==> config.mk <==
export PLATFORM = ihp-sg13g2
export DESIGN_NAME = nibble_serial_sub
export DESIGN_NICKNAME = d
export VERILOG_FILES = /design/src/rtl/nibble_serial_sub_pkg.sv /design/src/rtl/nibble_serial_sub_nibble_sub4.sv /design/src/rtl/nibble_serial_sub.sv
export SDC_FILE = /design/constraint.sdc
export NUM_CORES = 1
export LEC_CHECK = 0
export ABC_AREA = 0
export BUFFER_PORTS_ARGS = -buffer_cell sg13g2_buf_2
export CAP_MARGIN = 30
export CORE_MARGIN = 20
export CORE_UTILIZATION = 30
export DETAILED_ROUTE_END_ITERATION = 16
export PLACE_DENSITY = 0.52
export SLEW_MARGIN = 20
export SYNTH_ARGS = -nofsm -noshare
export SYNTH_HDL_FRONTEND = slang
export SYNTH_SLANG_ARGS = --single-unit
==> constraint.sdc <==
create_clock -name clk -period 1.83 [get_ports clk]
set_input_delay 0.2745 -clock clk [delete_from_list [all_inputs] [get_ports clk]]
set_output_delay 0.2745 -clock clk [all_outputs]
set_load 0.02 [all_outputs]
==> src/rtl/nibble_serial_sub_pkg.sv <==
// nibble_serial_sub shared definitions:
// FSM encodings and nibble counter sizing.
package nibble_serial_sub_pkg;

    localparam logic [1:0] S_IDLE = 2'd0;
    localparam logic [1:0] S_RUN  = 2'd1;
    localparam logic [1:0] S_DONE = 2'd2;

    // Counter width for nib nibbles, never below one bit.
    function automatic int nib_bits(input int nib);
        return (nib > 1) ? $clog2(nib) : 1;
    endfunction

endpackage

==> src/rtl/nibble_serial_sub_nibble_sub4.sv <==
// nibble_sub4: combinational 4-bit ripple-borrow
// subtractor built from full subtractors.
module nibble_sub4 (
    input  logic [3:0] a,
    input  logic [3:0] b,
    input  logic       kin,
    output logic [3:0] d,
    output logic       kout
);

    logic [4:0] k;

    assign k[0] = kin;

    for (genvar i = 0; i < 4; i++) begin : g_fs
        assign d[i]   = a[i] ^ b[i] ^ k[i];
        assign k[i+1] = (~a[i] & b[i])
                      | (~(a[i] ^ b[i]) & k[i]);
    end

    assign kout = k[4];

endmodule

==> src/rtl/nibble_serial_sub.sv <==
// nibble_serial_sub: WIDTH-bit A - B - Bin computed
// one nibble per clock through a 4-bit borrow stage.
module nibble_serial_sub
    import nibble_serial_sub_pkg::*;
#(
    parameter int WIDTH = 16
) (
    input  logic             clk,
    input  logic             rst,
    input  logic             start,
    input  logic [WIDTH-1:0] a,
    input  logic [WIDTH-1:0] b,
    input  logic             bin,
    output logic             busy,
    output logic             done,
    output logic [WIDTH-1:0] d,
    output logic             bout,
    output logic             zero
);

    localparam int NIB = WIDTH / 4;
    localparam int NB  = nib_bits(NIB);
    localparam logic [NB-1:0] LAST = NB'(NIB - 1);

    logic [1:0]       state;
    logic [NB-1:0]    cnt;
    logic             brw;
    logic [WIDTH-1:0] sa;
    logic [WIDTH-1:0] sb;
    logic [WIDTH-1:0] res;
    logic [WIDTH-1:0] res_nxt;
    logic [3:0]       dn;
    logic             ko;
    logic             last;

    nibble_sub4 u_sub (
        .a    (sa[3:0]),
        .b    (sb[3:0]),
        .kin  (brw),
        .d    (dn),
        .kout (ko)
    );

    // New nibble enters at the top; after NIB shifts
    // the first nibble has reached the bottom.
    assign res_nxt = WIDTH'({dn, res} >> 4);
    assign last    = (cnt == LAST);

    assign busy = (state != S_IDLE);
    assign done = (state == S_DONE);

    // Sequencer: IDLE -> RUN for NIB cycles -> DONE.
    always_ff @(posedge clk or posedge rst) begin
        if (rst) begin
            state <= S_IDLE;
            cnt   <= '0;
        end else begin
            case (state)
                S_IDLE: begin
                    if (start) begin
                        state <= S_RUN;
                        cnt   <= '0;
                    end
                end
                S_RUN: begin
                    cnt <= cnt + 1'b1;
                    if (last) begin
                        state <= S_DONE;
                    end
                end
                S_DONE: state <= S_IDLE;
                default: state <= S_IDLE;
            endcase
        end
    end

    // Operand capture and per-nibble shifting.
    always_ff @(posedge clk or posedge rst) begin
        if (rst) begin
            sa  <= '0;
            sb  <= '0;
            brw <= 1'b0;
            res <= '0;
        end else if (state == S_IDLE) begin
            if (start) begin
                sa  <= a;
                sb  <= b;
                brw <= bin;
            end
        end else if (state == S_RUN) begin
            sa  <= sa >> 4;
            sb  <= sb >> 4;
            brw <= ko;
            res <= res_nxt;
        end
    end

    // Visible result, touched only on the final nibble.
    always_ff @(posedge clk or posedge rst) begin
        if (rst) begin
            d    <= '0;
            bout <= 1'b0;
            zero <= 1'b1;
        end else if (state == S_RUN && last) begin
            d    <= res_nxt;
            bout <= ko;
            zero <= ~|res_nxt;
        end
    end

endmodule

# Word level (Yosys, flattened, before mapping)

Cells that the tools add are included.

Output and inout bits: 20
Input port bits: 36
Register bits after elaboration: 71
Logic and storage cells: 67

Add/subtract/negate cells: 1
Multiplexer cells: 14
Reduce and logical (&&, ||, !) cells: 9
Equal/unequal tests: 5
Bitwise logic cells: 29

Operators with widths:

| kind                                                            | count |
|---|---|
| 16-bit 2-to-1 mux                                               | 6 |
| 16-bit OR reduction                                             | 1 |
| 1-bit inverter                                                  | 9 |
| 1-bit bitwise AND                                               | 8 |
| 2-bit one-hot mux with 2 select lines                           | 2 |
| 1-bit XOR                                                       | 8 |
| 2-bit 2-to-1 mux                                                | 3 |
| 2-bit AND reduction                                             | 3 |
| 2-bit == test, second input constant                            | 2 |
| 2-bit inequality test, second input constant                    | 2 |
| 1-bit OR                                                        | 4 |
| 2-bit nonzero test                                              | 2 |
| 1-bit 2-to-1 mux                                                | 3 |
| 2-bit by 1-bit adder with 2-bit output, second input constant   | 1 |
| 2-bit by 1-bit == test with 1-bit output, second input constant | 1 |
| 2-bit zero test                                                 | 1 |
| 1-bit logical AND                                               | 1 |
| 1-bit zero test                                                 | 1 |

# Depth between registers and ports, before layout

Gate-level depths: netlist (run 1).

Word-level depth: 12
Gate-level depth with buffers: 7
Depth with buffers taken out: 5

# Cells and area by module

From an unflattened synthesis (run 1), not the netlist that was laid out.

Cells, all modules: 274
Area, all modules: 5573.8 um^2

Modules (own cells, without submodules):

| module            | cells an instance | area each (um^2) | sequential area each (um^2) | instances |
|---|---|---|---|---|
| nibble_serial_sub | 249               | 5314.3           | 3282.2                      | 1 |
| nibble_sub4       | 25                | 259.5            | 0.0                         | 1 |

# Worst setup path after synthesis (run 1)

Ideal clock, no wire load.

Kind: register to register
Start: register sa[0]
End: register zero
Data required time: 1699 ps
Period minus slack after synthesis: 1025 ps
Setup slack: 805 ps
Stages on the path, launching flop included: 6
Library setup time: 131 ps
Buffers on the path: 0
Arrival: 894 ps
Cell sequence: dfrbpq_1 -> nand2b_1 -> nand4_1 -> mux2_1 -> nor4_2 -> a22oi_1

Word-level cells in the longest chain between the ends: 11
Elaborated cells between the ends (all ways): 16
Those cells by class: 14 x bitwise; 2 x reduce/logical

RTL lines:

| what                     | line                                                                     | RTL |
|---|---|---|
| start: declaration       | nibble_serial_sub.sv:28                                                  | `logic [WIDTH-1:0] sa;` |
| start signal: assignment | nibble_serial_sub.sv:91                                                  | `sa <= sa >> 4;` |
| 1-bit XOR                | nibble_serial_sub_nibble_sub4.sv:16, nibble_serial_sub_nibble_sub4.sv:18 |  |
| 1-bit inverter           | nibble_serial_sub_nibble_sub4.sv:18                                      | `\| (~(a[i] ^ b[i]) & k[i]);` |
| 1-bit bitwise AND        | nibble_serial_sub_nibble_sub4.sv:18                                      |  |
| 1-bit OR                 | nibble_serial_sub_nibble_sub4.sv:18                                      |  |
| 1-bit bitwise AND        | nibble_serial_sub_nibble_sub4.sv:18                                      |  |
| 1-bit OR                 | nibble_serial_sub_nibble_sub4.sv:18                                      |  |
| 1-bit bitwise AND        | nibble_serial_sub_nibble_sub4.sv:18                                      |  |
| 1-bit OR                 | nibble_serial_sub_nibble_sub4.sv:18                                      |  |
| 1-bit XOR                | nibble_serial_sub_nibble_sub4.sv:16                                      | `assign d[i] = a[i] ^ b[i] ^ k[i];` |
| 16-bit OR reduction (*)  | nibble_serial_sub.sv:107                                                 | `zero <= ~\|res_nxt;` |
| 1-bit zero test (*)      | nibble_serial_sub.sv:107                                                 |  |
| end signal: assignment   | nibble_serial_sub.sv:107                                                 |  |
| end: declaration         | nibble_serial_sub.sv:18                                                  | `output logic zero` |

Every way passes the cells marked *; elsewhere a longest branch is shown, timed or not.
A chain may end at the register's enable or synchronous reset.

# Final worst setup path (run 1)

Start: register state[1]
End: output busy

Word-level cells in the longest chain between the ends: 1

RTL lines:

| what                     | line                    | RTL |
|---|---|---|
| start: declaration       | nibble_serial_sub.sv:25 | `logic [1:0] state;` |
| start signal: assignment | nibble_serial_sub.sv:55 | `state <= S_IDLE;` |
| start signal: assignment | nibble_serial_sub.sv:61 | `state <= S_RUN;` |
| start signal: assignment | nibble_serial_sub.sv:68 | `state <= S_DONE;` |
| 2-bit nonzero test       | nibble_serial_sub.sv:49 | `assign busy = (state != S_IDLE);` |
| end: declaration         | nibble_serial_sub.sv:14 | `output logic busy,` |

Every way passes these cells.

==> metrics.md, run 1 <==
| Metric | Value |
|---|---|
| Pre-CTS setup slack | 0.544 ns |
| Failing checks | fanout limit |
| First-pass GRT wire length | 16600 µm |
| Share of cells above drive strength 1 | 20.0% |
| Synth top area share | 58.2% |
| Diode count | 0 |
| Leakage | 746 nW |
| Top layer in use | Metal4 |
| Post-DP HPWL | 8210 µm |
| Gr usage total | 4.78% |
| Critical path capture point type | primary output |
| Post-synth top area cell | dfrbpq_1 |
| Die width | 177 µm |
| Sequential share of the synthesized area | 58.2% |
| H-tree level count | 4 |
| CTS Root Cell | buf_4 |
| Power Total | 6.00 mW |
| WL Metal4 | 52 µm |
| Vias in the first global route | 2618 |
| Startpoint Class | register |
| Post-DP Area | 6280 µm² |
| Via density | 5.91 |
| Residual DRC count | 0 |
| Maximum fanout along the worst path | 8 |
| CTS Sinks | 67 |
| Setup TNS | 0 ns |
| WHS | 0.128 ns |
| Global placement routability congestion | 0.527 |
| Mapped Cells | 301 |
| Total congestion overflow | 0 |
| Finished Core Util | 37.2% |
| CORE AREA | 18100 µm² |
| Wl on Metal2 | 5120 µm |
| Ys Warns | 1 |
| Peak supply drop | 6.63 mV |
| Relative slew slack | 89.1% |
| CTS Buf Count | 17 |
| Longest Clk Path Bufs | 2 |
| CP arrival | 1.13 ns |
| Synthesized Nets | 337 |
| Tightest Pin Transition | 0.274 ns |
| Critical setup path kind | register to primary output |
| Unrepaired setup endpoints after global routing | no |
| CTS clk-pin slew, worst paths | 0.03 ns |
| Vias | 2395 |
| WP data required | 1.56 ns |
| Syn_area_per_cell | 18.7 µm² |
| Final cell count without fillers | 405 |
| CTS tree | done |
| Clock skew | 0.00834 ns |
| Hold Vio Cnt, Final | 0 |
| Fmax | 0.713 GHz |
| Post-cts sizing count | 0 |
| FP Rows | 35 |
| Routed Antenna Nets | 0 |
| Drt total wl | 10400 µm |
| Tapcell Cnt | 0 |
| First-pass DRT Iterations | 4 |
| PD cells | 891 nW/µm² |
| Synth top cells by count | 67 x dfrbpq_1, 39 x nand2_1, 35 x o21ai_1 |
| Dpl cells | 375 |
| Setup-failing EPs final | 0 |
| Hold_buf cts | 0 |
| Fin area | 6740 µm² |
| Slew Viols, Final | 0 |
| Metal3 Wirelength | 5250 µm |
| Post-synth top flop | dfrbpq_1 |
| Die area | 31400 µm² |
| Starting Density | 31.2% |
| Routed WL per cell | 25.7 µm |
| I/O pins | 56 |
| Largest net degree at the start of global routing | 17 |
| Hold WC Path Type | input pin to register |
| Initial antenna violation count | 0 |
| Port buffer count | 55 |
| Violation count after the first detailed-route iteration | 106 |
| Area contributors post-synth | dfrbpq_1 58%, mux2_1 9.3%, o21ai_1 5.6% |
| Yosys reg bits | 67 |
| Status | finished with violations |
| Min Tclk post-route | 1.40 ns |
| Final Cycle Share | 76.6% |
| Unique masters post-synth | 30 |
| Final net count | 430 |
| Synth Cell Area | 5640 µm² |
| Area growth, synth to finish | 19.5% |
| Most common cell in the netlist | dfrbpq_1 |
| Total setup buffers inserted after CTS | 0 |
| Vert. Die Dim | 177 µm |
| Max cap viols | 0 |
| Worst-skew pair later-pin latency | 0.33 ns |
| Final worst setup slack | 0.428 ns |
| Max-fanout violation count | 1 |
## critical path, stage by stage (launching register included)
cell,delay [ns]
dfrbpq_1,0.20
buf_1,0.18
nor2_2,0.10
inv_1,0.16
buf_2,0.15
## final timing paths
kind | start | to | slack (ns) | cells past startpoint
min in group asynchronous | rst | brw$_DFFE_PP0P_ | 0.26 | 2
max in group asynchronous | rst | zero$_DFFE_PP1P_ | 1.05 | 4
hold reg to reg | sb[5]$_DFFE_PP0P_ | sb[5]$_DFFE_PP0P_ | 0.28 | 2
setup reg to reg | state[1]$_DFFE_PP0P_ | sa[8]$_DFFE_PP0P_ | 0.51 | 8
setup / recovery | state[1]$_DFFE_PP0P_ | busy | 0.43 | 4
hold / removal | b[13] | sb[13]$_DFFE_PP0P_ | 0.13 | 3
## registers in the layout (all words and copies together) (netlist names)
| name | count |
|---|---|
| d | 16 |
| zero | 1 |
| sb | 16 |
| brw | 1 |
| res | 12 |
| state | 2 |
| bout | 1 |
| cnt | 2 |
| sa | 16 |
## power breakdown
part           switching, mW  internal, mW
Combinational          0.912         0.844
Sequential             0.277          2.86
Clock                  0.427         0.679
Total                   1.62          4.38
## cell type report
cell class | instances | area [µm²]
Fill cell | 1156 | 11400
Multi-Input combinational cell | 207 | 2180
Inverter | 13 | 70.8
Timing Repair Buffer | 88 | 742
Clock inverter | 13 | 70.8
Clock buffer | 17 | 392
Sequential cell | 67 | 3280
## routing by layer
metal,track usage [%],up-vias
Metal5,0,-
Metal4,0,0
Metal3,8.50,16
Metal2,10.9,1085
Metal1,-,1294
## cells in the final DEF, fill, tap and decap left out, types with 2 or more instances in the layout
cell type  count
a22oi_1       11
o21ai_1       35
buf_8         16
a21oi_1       27
and3_1         2
or4_1          2
nor4_1         3
buf_1         31
mux2_1        29
buf_2         57
nand2_1       39
xnor2_1        3
nor2b_1        4
inv_1         26
nor2_1        11
and2_1        22
nand2b_1       5
a221oi_1       2
dfrbpq_1      67
## logic make-up after synthesis
family / synth area share, %
DFF: 58.2
muxes: 9.69
xor gates and xnor gates: 1.03
AOI/OAI and AO/OA: 12.8
and+or+nand+nor: 15.1
buffers and inverters: 3.12
No activity file was read; power rests on OpenSTA's default activity.
==> run 2: changes to the inputs <==
--- a/config.mk
+++ b/config.mk
@@ -11,7 +11,7 @@
 export CORE_MARGIN = 20
 export CORE_UTILIZATION = 30
 export DETAILED_ROUTE_END_ITERATION = 16
-export PLACE_DENSITY = 0.52
+export PLACE_DENSITY = 0.54
 export SLEW_MARGIN = 20
 export SYNTH_ARGS = -nofsm -noshare
 export SYNTH_HDL_FRONTEND = slang
==> constraint.sdc (replaced) <==
create_clock -name clk -period 1.22 [get_ports clk]
set_input_delay 0.183 -clock clk [delete_from_list [all_inputs] [get_ports clk]]
set_output_delay 0.183 -clock clk [all_outputs]
set_load 0.02 [all_outputs]
==> metrics.md, run 2 (synthesized netlist as in run 1, its figures left out) <==
| Metric | Value |
|---|---|
| Slew Viols, Final | 0 (unchanged) |
| Maximum fanout along the worst path | 8 (unchanged) |
| Final worst setup slack | 0.108 ns (was 0.428 ns) |
| Leakage | 740 nW (was 746 nW) |
| Setup-failing EPs final | 0 (unchanged) |
| Routed WL per cell | 25.7 µm (about the same) |
| Die width | 177 µm (unchanged) |
| Startpoint Class | register (unchanged) |
| Routed Antenna Nets | 0 (unchanged) |
| CORE AREA | 18100 µm² (unchanged) |
| Die area | 31400 µm² (unchanged) |
| Largest net degree at the start of global routing | 17 (unchanged) |
| Unrepaired setup endpoints after global routing | no (unchanged) |
| Fmax | 0.899 GHz |
| WP data required | 1.42 ns (was 1.56 ns) |
| Pre-CTS setup slack | 0.0818 ns (was 0.544 ns) |
| Status | finished with violations (unchanged) |
| Post-DP HPWL | 8240 µm (was 8210 µm) |
| Critical path capture point type | register (was primary output) |
| CTS tree | done (unchanged) |
| R2R cell count | 5 (was 8) |
| Area growth, synth to finish | 21.0% (was 19.5%) |
| Longest Clk Path Bufs | 2 (unchanged) |
| Fin area | 6820 µm² (was 6740 µm²) |
| WHS | 0.0264 ns (was 0.128 ns) |
| Top flop regs | d x16, sa x16, sb x16 (unchanged) |
| Most common cell after layout, fill and taps aside | dfrbpq_1 (unchanged) |
| Diode count | 0 (unchanged) |
| CTS Root Cell | buf_4 (unchanged) |
| Critical setup path kind | register to register (was register to primary output) |
| Crit path to | sa[7]$_DFFE_PP0P_ (was busy) |
| Hold_buf cts | 0 (unchanged) |
| CTS clk-pin slew, worst paths | 0.04 ns (was 0.03 ns) |
| Hold WC Path Type | input pin to register (unchanged) |
| CTS Buf Count | 17 (unchanged) |
| R2r endpoint | sa[7]$_DFFE_PP0P_ (was sa[8]$_DFFE_PP0P_) |
| Relative slew slack | 86.6% (was 89.1%) |
| I/O pins | 56 (unchanged) |
| Failing checks | fanout limit (unchanged) |
| Reg2reg setup slack | 0.11 ns (was 0.51 ns) |
| Worst-skew pair later-pin latency | 0.34 ns (was 0.33 ns) |
| Tapcell Cnt | 0 (unchanged) |
| Worst setup path startpoint | state[0]$_DFFE_PP0P_ (was state[1]$_DFFE_PP0P_) |
| CTS Sinks | 67 (unchanged) |
| Drt total wl | 10500 µm (was 10400 µm) |
| WL Metal4 | 61 µm (was 52 µm) |
| Residual DRC count | 0 (unchanged) |
| Initial antenna violation count | 0 (unchanged) |
| Total congestion overflow | 0 (unchanged) |
| Most frequent cells in the layout | 66 x dfrbpq_1, 63 x buf_2, 39 x nand2_1 (was 67 x dfrbpq_1, 57 x buf_2, 39 x nand2_1) |
| Clock skew | 0.00540 ns (was 0.00834 ns) |
| Violation count after the first detailed-route iteration | 67 (was 106) |
| Final net count | 434 (was 430) |
| Vert. Die Dim | 177 µm (unchanged) |
| Max cap viols | 0 (unchanged) |
| Via density | 5.81 (was 5.91) |
| Share of cells above drive strength 1 | 22.7% (was 20.0%) |
| Post-DP Area | 6340 µm² (was 6280 µm²) |
| Port buffer count | 55 (unchanged) |
| FP Rows | 35 (unchanged) |
| Max-fanout violation count | 1 (unchanged) |
| CP arrival | 1.31 ns (was 1.13 ns) |
| Fillers | 1156 (unchanged) |
| Gr usage total | 4.78% (about the same) |
| Vias | 2377 (was 2395) |
| Tightest Pin Transition | 0.336 ns (was 0.274 ns) |
| Setup TNS | 0 ns (unchanged) |
| Starting Density | 31.2% (unchanged) |
| PD cells | 1340 nW/µm² (was 891 nW/µm²) |
| Hold Vio Cnt, Final | 0 (unchanged) |
| Min Tclk post-route | 1.11 ns |
| Metal3 Wirelength | 5250 µm (about the same) |
| Vias in the first global route | 2628 (was 2618) |
| Final Cycle Share | 91.2% |
| H-tree level count | 4 (unchanged) |
| Wl on Metal2 | 5190 µm (was 5120 µm) |
| Peak supply drop | 16.4 mV (was 6.63 mV) |
| Global placement routability congestion | 0.526 (was 0.527) |
| FF-to-FF Start | state[0]$_DFFE_PP0P_ (was state[1]$_DFFE_PP0P_) |
| First-pass DRT Iterations | 4 (unchanged) |
| First-pass GRT wire length | 16700 µm (was 16600 µm) |
run 2: cell types whose count changed in the layout (fill, tap and decap cells not counted):
cell      change
buf_2         +6
buf_1         -5
buf_8         +2
inv_1         -2
inv_2         +2
buf_4         +1
dfrbpq_1      -1
dfrbpq_2      +1
run 2: critical path, stage by stage, from the launching register on:
cell and delay (ns):
dfrbpq_1 0.23, o21ai_1 0.31, buf_8 0.17, buf_1 0.14, nand2_1 0.08, o21ai_1 0.04
run 2: cell type report:
type | instances | area [µm²] | share of cell area, %
sequential | 67 | 3280 | 48.1
multi-input combinational | 207 | 2180 | 32.0
timing repair buffer | 92 | 822 | 12.0
clock buffer | 17 | 392 | 5.74
inverter | 13 | 74.4 | 1.09
clock inverter | 13 | 70.8 | 1.04
run 2: worst min-delay path by stage:
stage | from | end | slack, ns | depth (start not counted)
after CTS | b[13] | sb[13]$_DFFE_PP0P_ | 0.009 | 3
after detailed placement | sb[8]$_DFFE_PP0P_ | sb[8]$_DFFE_PP0P_ | 0.28 | 2
after global routing | b[14] | sb[14]$_DFFE_PP0P_ | 0.01 | 3
final | b[12] | sb[12]$_DFFE_PP0P_ | 0.03 | 3
after global placement | sb[5]$_DFFE_PP0P_ | sb[5]$_DFFE_PP0P_ | 0.27 | 2
after floorplan | sa[4]$_DFFE_PP0P_ | sa[4]$_DFFE_PP0P_ | 0.26 | 2
run 2: per-stage QoR:
stage / util (%) / std cells / total power [mW]
floorplan: - / 301 / 6.59
global placement: 35.0 / 377 / 7.46
detailed placement: 35.0 / 377 / 7.51
CTS: 37.6 / 408 / 9.20
global route: 37.7 / 409 / 9.65
finish: 37.7 / 409 / 9.11
run 2: report_power, final:
group | switching (mW) | internal (mW) | total, mW
logic | 1.38 | 1.34 | 2.72
clock network | 0.649 | 1.02 | 1.67
registers | 0.426 | 4.29 | 4.72
run 2: repair_timing:
item / 4_1_cts / 5_1_grt
resized for setup: 1 / 3
setup endpoints to repair: 1 / 7
endpoints found under the hold margin: 0 / 0
pin swaps: 1 / 1
setup buffers: 1 / 2
run 2: layer usage:
layer	share of wire, %	vias to the layer above	global-route usage [%]
Metal4	0.58	0	0
Metal2	49	1065	11.0
Metal3	50	6	8.41
Metal5	0	-	0
Metal1	-	1306	-
==> run 3: changes to the inputs <==
--- a/config.mk
+++ b/config.mk
@@ -5,7 +5,7 @@
 export SDC_FILE = /design/constraint.sdc
 export NUM_CORES = 1
 export LEC_CHECK = 0
-export ABC_AREA = 0
+export ABC_AREA = 1
 export BUFFER_PORTS_ARGS = -buffer_cell sg13g2_buf_2
 export CAP_MARGIN = 30
 export CORE_MARGIN = 20
==> metrics.md, run 3 <==
| Metric | Value |
|---|---|
| Critical setup path kind | register to primary output (was register to register) |
| Fmax | 0.901 GHz (was 0.899 GHz) |
| Post-synth top area cell | dfrbpq_1 (unchanged) |
| CTS Buf Count | 17 (unchanged) |
| Ys Warns | 1 (unchanged) |
| Violation count after the first detailed-route iteration | 125 (was 67) |
| Failing checks | fanout limit (unchanged) |
| Sequential share of the synthesized area | 59.3% (was 58.2%) |
| Post-synth top flop | dfrbpq_1 (unchanged) |
| Dpl cells | 416 (was 377) |
| First-pass DRT Iterations | 4 (unchanged) |
| Leakage | 722 nW (was 740 nW) |
| Final cell count without fillers | 451 (was 409) |
| Longest Clk Path Bufs | 2 (unchanged) |
| Syn_area_per_cell | 16.6 µm² (was 18.7 µm²) |
| Worst-path cell chain | nor2_2 -> inv_2 -> buf_4 -> buf_2 (was o21ai_1 -> buf_8 -> buf_1 -> nand2_1 -> o21ai_1) |
| Post-DP HPWL | 8130 µm (was 8240 µm) |
| CP arrival | 0.93 ns (was 1.31 ns) |
| Port buffer count | 55 (unchanged) |
| CTS clk-pin slew, worst paths | 0.03 ns (was 0.04 ns) |
| Mapped Cells | 334 (was 301) |
| Max-fanout violation count | 1 (unchanged) |
| Yosys reg bits | 67 (unchanged) |
| Residual DRC count | 0 (unchanged) |
| Most frequent cells in the layout | 67 x dfrbpq_1, 63 x buf_2, 62 x inv_1 (was 66 x dfrbpq_1, 63 x buf_2, 39 x nand2_1) |
| Vias in the first global route | 2649 (was 2628) |
| Die area | 30900 µm² (was 31400 µm²) |
| Drt total wl | 10500 µm (about the same) |
| Max cap viols | 0 (unchanged) |
| Final net count | 476 (was 434) |
| Vias | 2499 (was 2377) |
| Setup TNS | 0 ns (unchanged) |
| Area contributors post-synth | dfrbpq_1 59%, nand2_1 7.5%, a21oi_1 5.2% (was dfrbpq_1 58%, mux2_1 9.3%, o21ai_1 5.6%) |
| Clock skew | 0.00367 ns (was 0.00540 ns) |
| Vert. Die Dim | 176 µm (was 177 µm) |
| Diode count | 0 (unchanged) |
| Min Tclk post-route | 1.11 ns (about the same) |
| Relative slew slack | 91.4% (was 86.6%) |
| Global placement routability congestion | 0.516 (was 0.526) |
| Area growth, synth to finish | 23.0% (was 21.0%) |
| Initial antenna violation count | 0 (unchanged) |
| Synthesized Nets | 370 (was 337) |
| Final Cycle Share | 90.9% (was 91.2%) |
| Synth top cells by count | 67 x dfrbpq_1, 57 x nand2_1, 50 x inv_1 (was 67 x dfrbpq_1, 39 x nand2_1, 35 x o21ai_1) |
| Unique masters post-synth | 22 (was 30) |
| First-pass GRT wire length | 16700 µm (about the same) |
| Maximum fanout along the worst path | 8 (unchanged) |
| Largest net degree at the start of global routing | 17 (unchanged) |
| Synth top area share | 59.3% (was 58.2%) |
| Fillers | 1174 (was 1156) |
| Share of cells above drive strength 1 | 23.7% (was 22.7%) |
| Tapcell Cnt | 0 (unchanged) |
| Routed WL per cell | 23.2 µm (was 25.7 µm) |
| CTS Sinks | 67 (unchanged) |
| WP data required | 1.04 ns (was 1.42 ns) |
| Total congestion overflow | 0 (unchanged) |
| Hold Vio Cnt, Final | 0 (unchanged) |
| I/O pins | 56 (unchanged) |
| Largest stage delay on the critical path | 0.23 ns (was 0.31 ns) |
| Critical path capture point type | primary output (was register) |
| CTS Root Cell | buf_4 (unchanged) |
| Most common cell after layout, fill and taps aside | dfrbpq_1 (unchanged) |
| Die width | 176 µm (was 177 µm) |
| Status | finished with violations (unchanged) |
| H-tree level count | 4 (unchanged) |
| Most common cell in the netlist | dfrbpq_1 (unchanged) |
| Starting Density | 30.9% (was 31.2%) |
| Synth Cell Area | 5530 µm² (was 5640 µm²) |
| Unrepaired setup endpoints after global routing | no (unchanged) |
| Top flop regs | d x16, sa x16, sb x16 (unchanged) |
| Slowest stage cell on the critical path | dfrbpq_1 (was o21ai_1) |
| CORE AREA | 17900 µm² (was 18100 µm²) |
| CTS tree | done (unchanged) |
| PD cells | 1420 nW/µm² (was 1340 nW/µm²) |
| Peak supply drop | 18.8 mV (was 16.4 mV) |
| Tightest Pin Transition | 0.216 ns (was 0.336 ns) |
| FP Rows | 35 (unchanged) |
| Routed Antenna Nets | 0 (unchanged) |
| Via density | 5.54 (was 5.81) |
| Hold WC Path Type | input pin to register (unchanged) |
| Setup-failing EPs final | 0 (unchanged) |
| Startpoint Class | register (unchanged) |
| Slew Viols, Final | 0 (unchanged) |
| Worst-skew pair later-pin latency | 0.33 ns (was 0.34 ns) |
| Gr usage total | 4.86% (was 4.78%) |
[run 3: cell types whose count changed after synthesis, sizes merged, moves of 3 or more]
cell    before  now
inv         13   54
mux2        30    5
nand2       40   65
and2        22    0
a22oi       11   24
nor2        12   24
o21ai       35   27
nand3        1    8
a21oi       27   33
nand2b       6    0
nor4         4    0
nor3         0    3
[run 3: final timing paths]
check,end,startpoint,cells after the start,slack [ns]
max in group asynchronous,bout$_DFFE_PP0P_,rst,4,0.72
min in group asynchronous,cnt[0]$_DFFE_PP0P_,rst,2,0.11
setup / recovery,busy,state[0]$_DFFE_PP0P_,4,0.11
hold / removal,sb[5]$_DFFE_PP0P_,b[5],3,0.02
setup reg to reg,d[5]$_DFFE_PP0P_,state[0]$_DFFE_PP0P_,5,0.19
hold reg to reg,d[0]$_DFFE_PP0P_,d[0]$_DFFE_PP0P_,2,0.29
[run 3: stage by stage]
stage                     hold slack, ns  utilization, %  setup WS, ns  instance area [µm²]  power (mW)
after floorplan                    0.263               -         0.249                 5540        6.94
after global placement             0.276            35.0         0.234                 6270        7.96
after detailed placement           0.276            35.0         0.200                 6270        8.02
after CTS                        0.00843            37.6        0.0256                 6740        9.72
after global routing             0.00152            38.0       0.00249                 6810        10.3
final                             0.0224            38.0         0.110                 6810        9.65
[run 3: kinds of logic after synthesis]
logic type	Yosys count	share of synthesized area, %
mux	5	1.64
compound gates	84	14.6
simple gates	104	15.2
xor+xnor	5	1.31
buf+inv	69	7.90
flops	67	59.3
[run 3: repair_timing]
item                                   4_1_cts  5_1_grt
cloned                                       0        0
hold buffers                                 0        3
gates resized for setup                      1        1
endpoints found under the hold margin        0        3
setup endpoints to repair                    1        1
pin swaps                                    0        1
setup buffers                                0        2
[run 3: layout make-up]
type                            count  area, µm²  share of cell area (%)
Multi-Input combinational cell    198       1810                    26.7
Sequential cell                    67       3280                    48.2
Clock buffer                       17        392                    5.76
Clock inverter                     13       70.8                    1.04
Inverter                           54        310                    4.56
Timing Repair Buffer              102        936                    13.8
[run 3: metal layers]
metal   wire length [µm]  part of all wire [%]  vias to the layer above  GRT usage [%]
Metal1                 -                     -                     1360              -
Metal2              5570                    53                     1125           12.1
Metal3              4880                    47                       12           7.88
Metal4                28                  0.27                        2              0
Metal5                 3                 0.029                        -              0
[run 3: where the power goes]
| group | total, mW | internal, mW | switching [mW] |
|---|---|---|---|
| Sequential | 4.88 | 4.49 | 0.391 |
| Combinational | 3.11 | 1.26 | 1.84 |
| Clock | 1.66 | 1.02 | 0.643 |
[run 3: critical path, delay by kind of cell (launching register included)]
| family | cells | cell delay, ns |
|---|---|---|
| flip-flops | 1 | 0.23 |
| buffers and inverters | 3 | 0.29 |
| AND/OR/NAND/NOR | 1 | 0.07 |
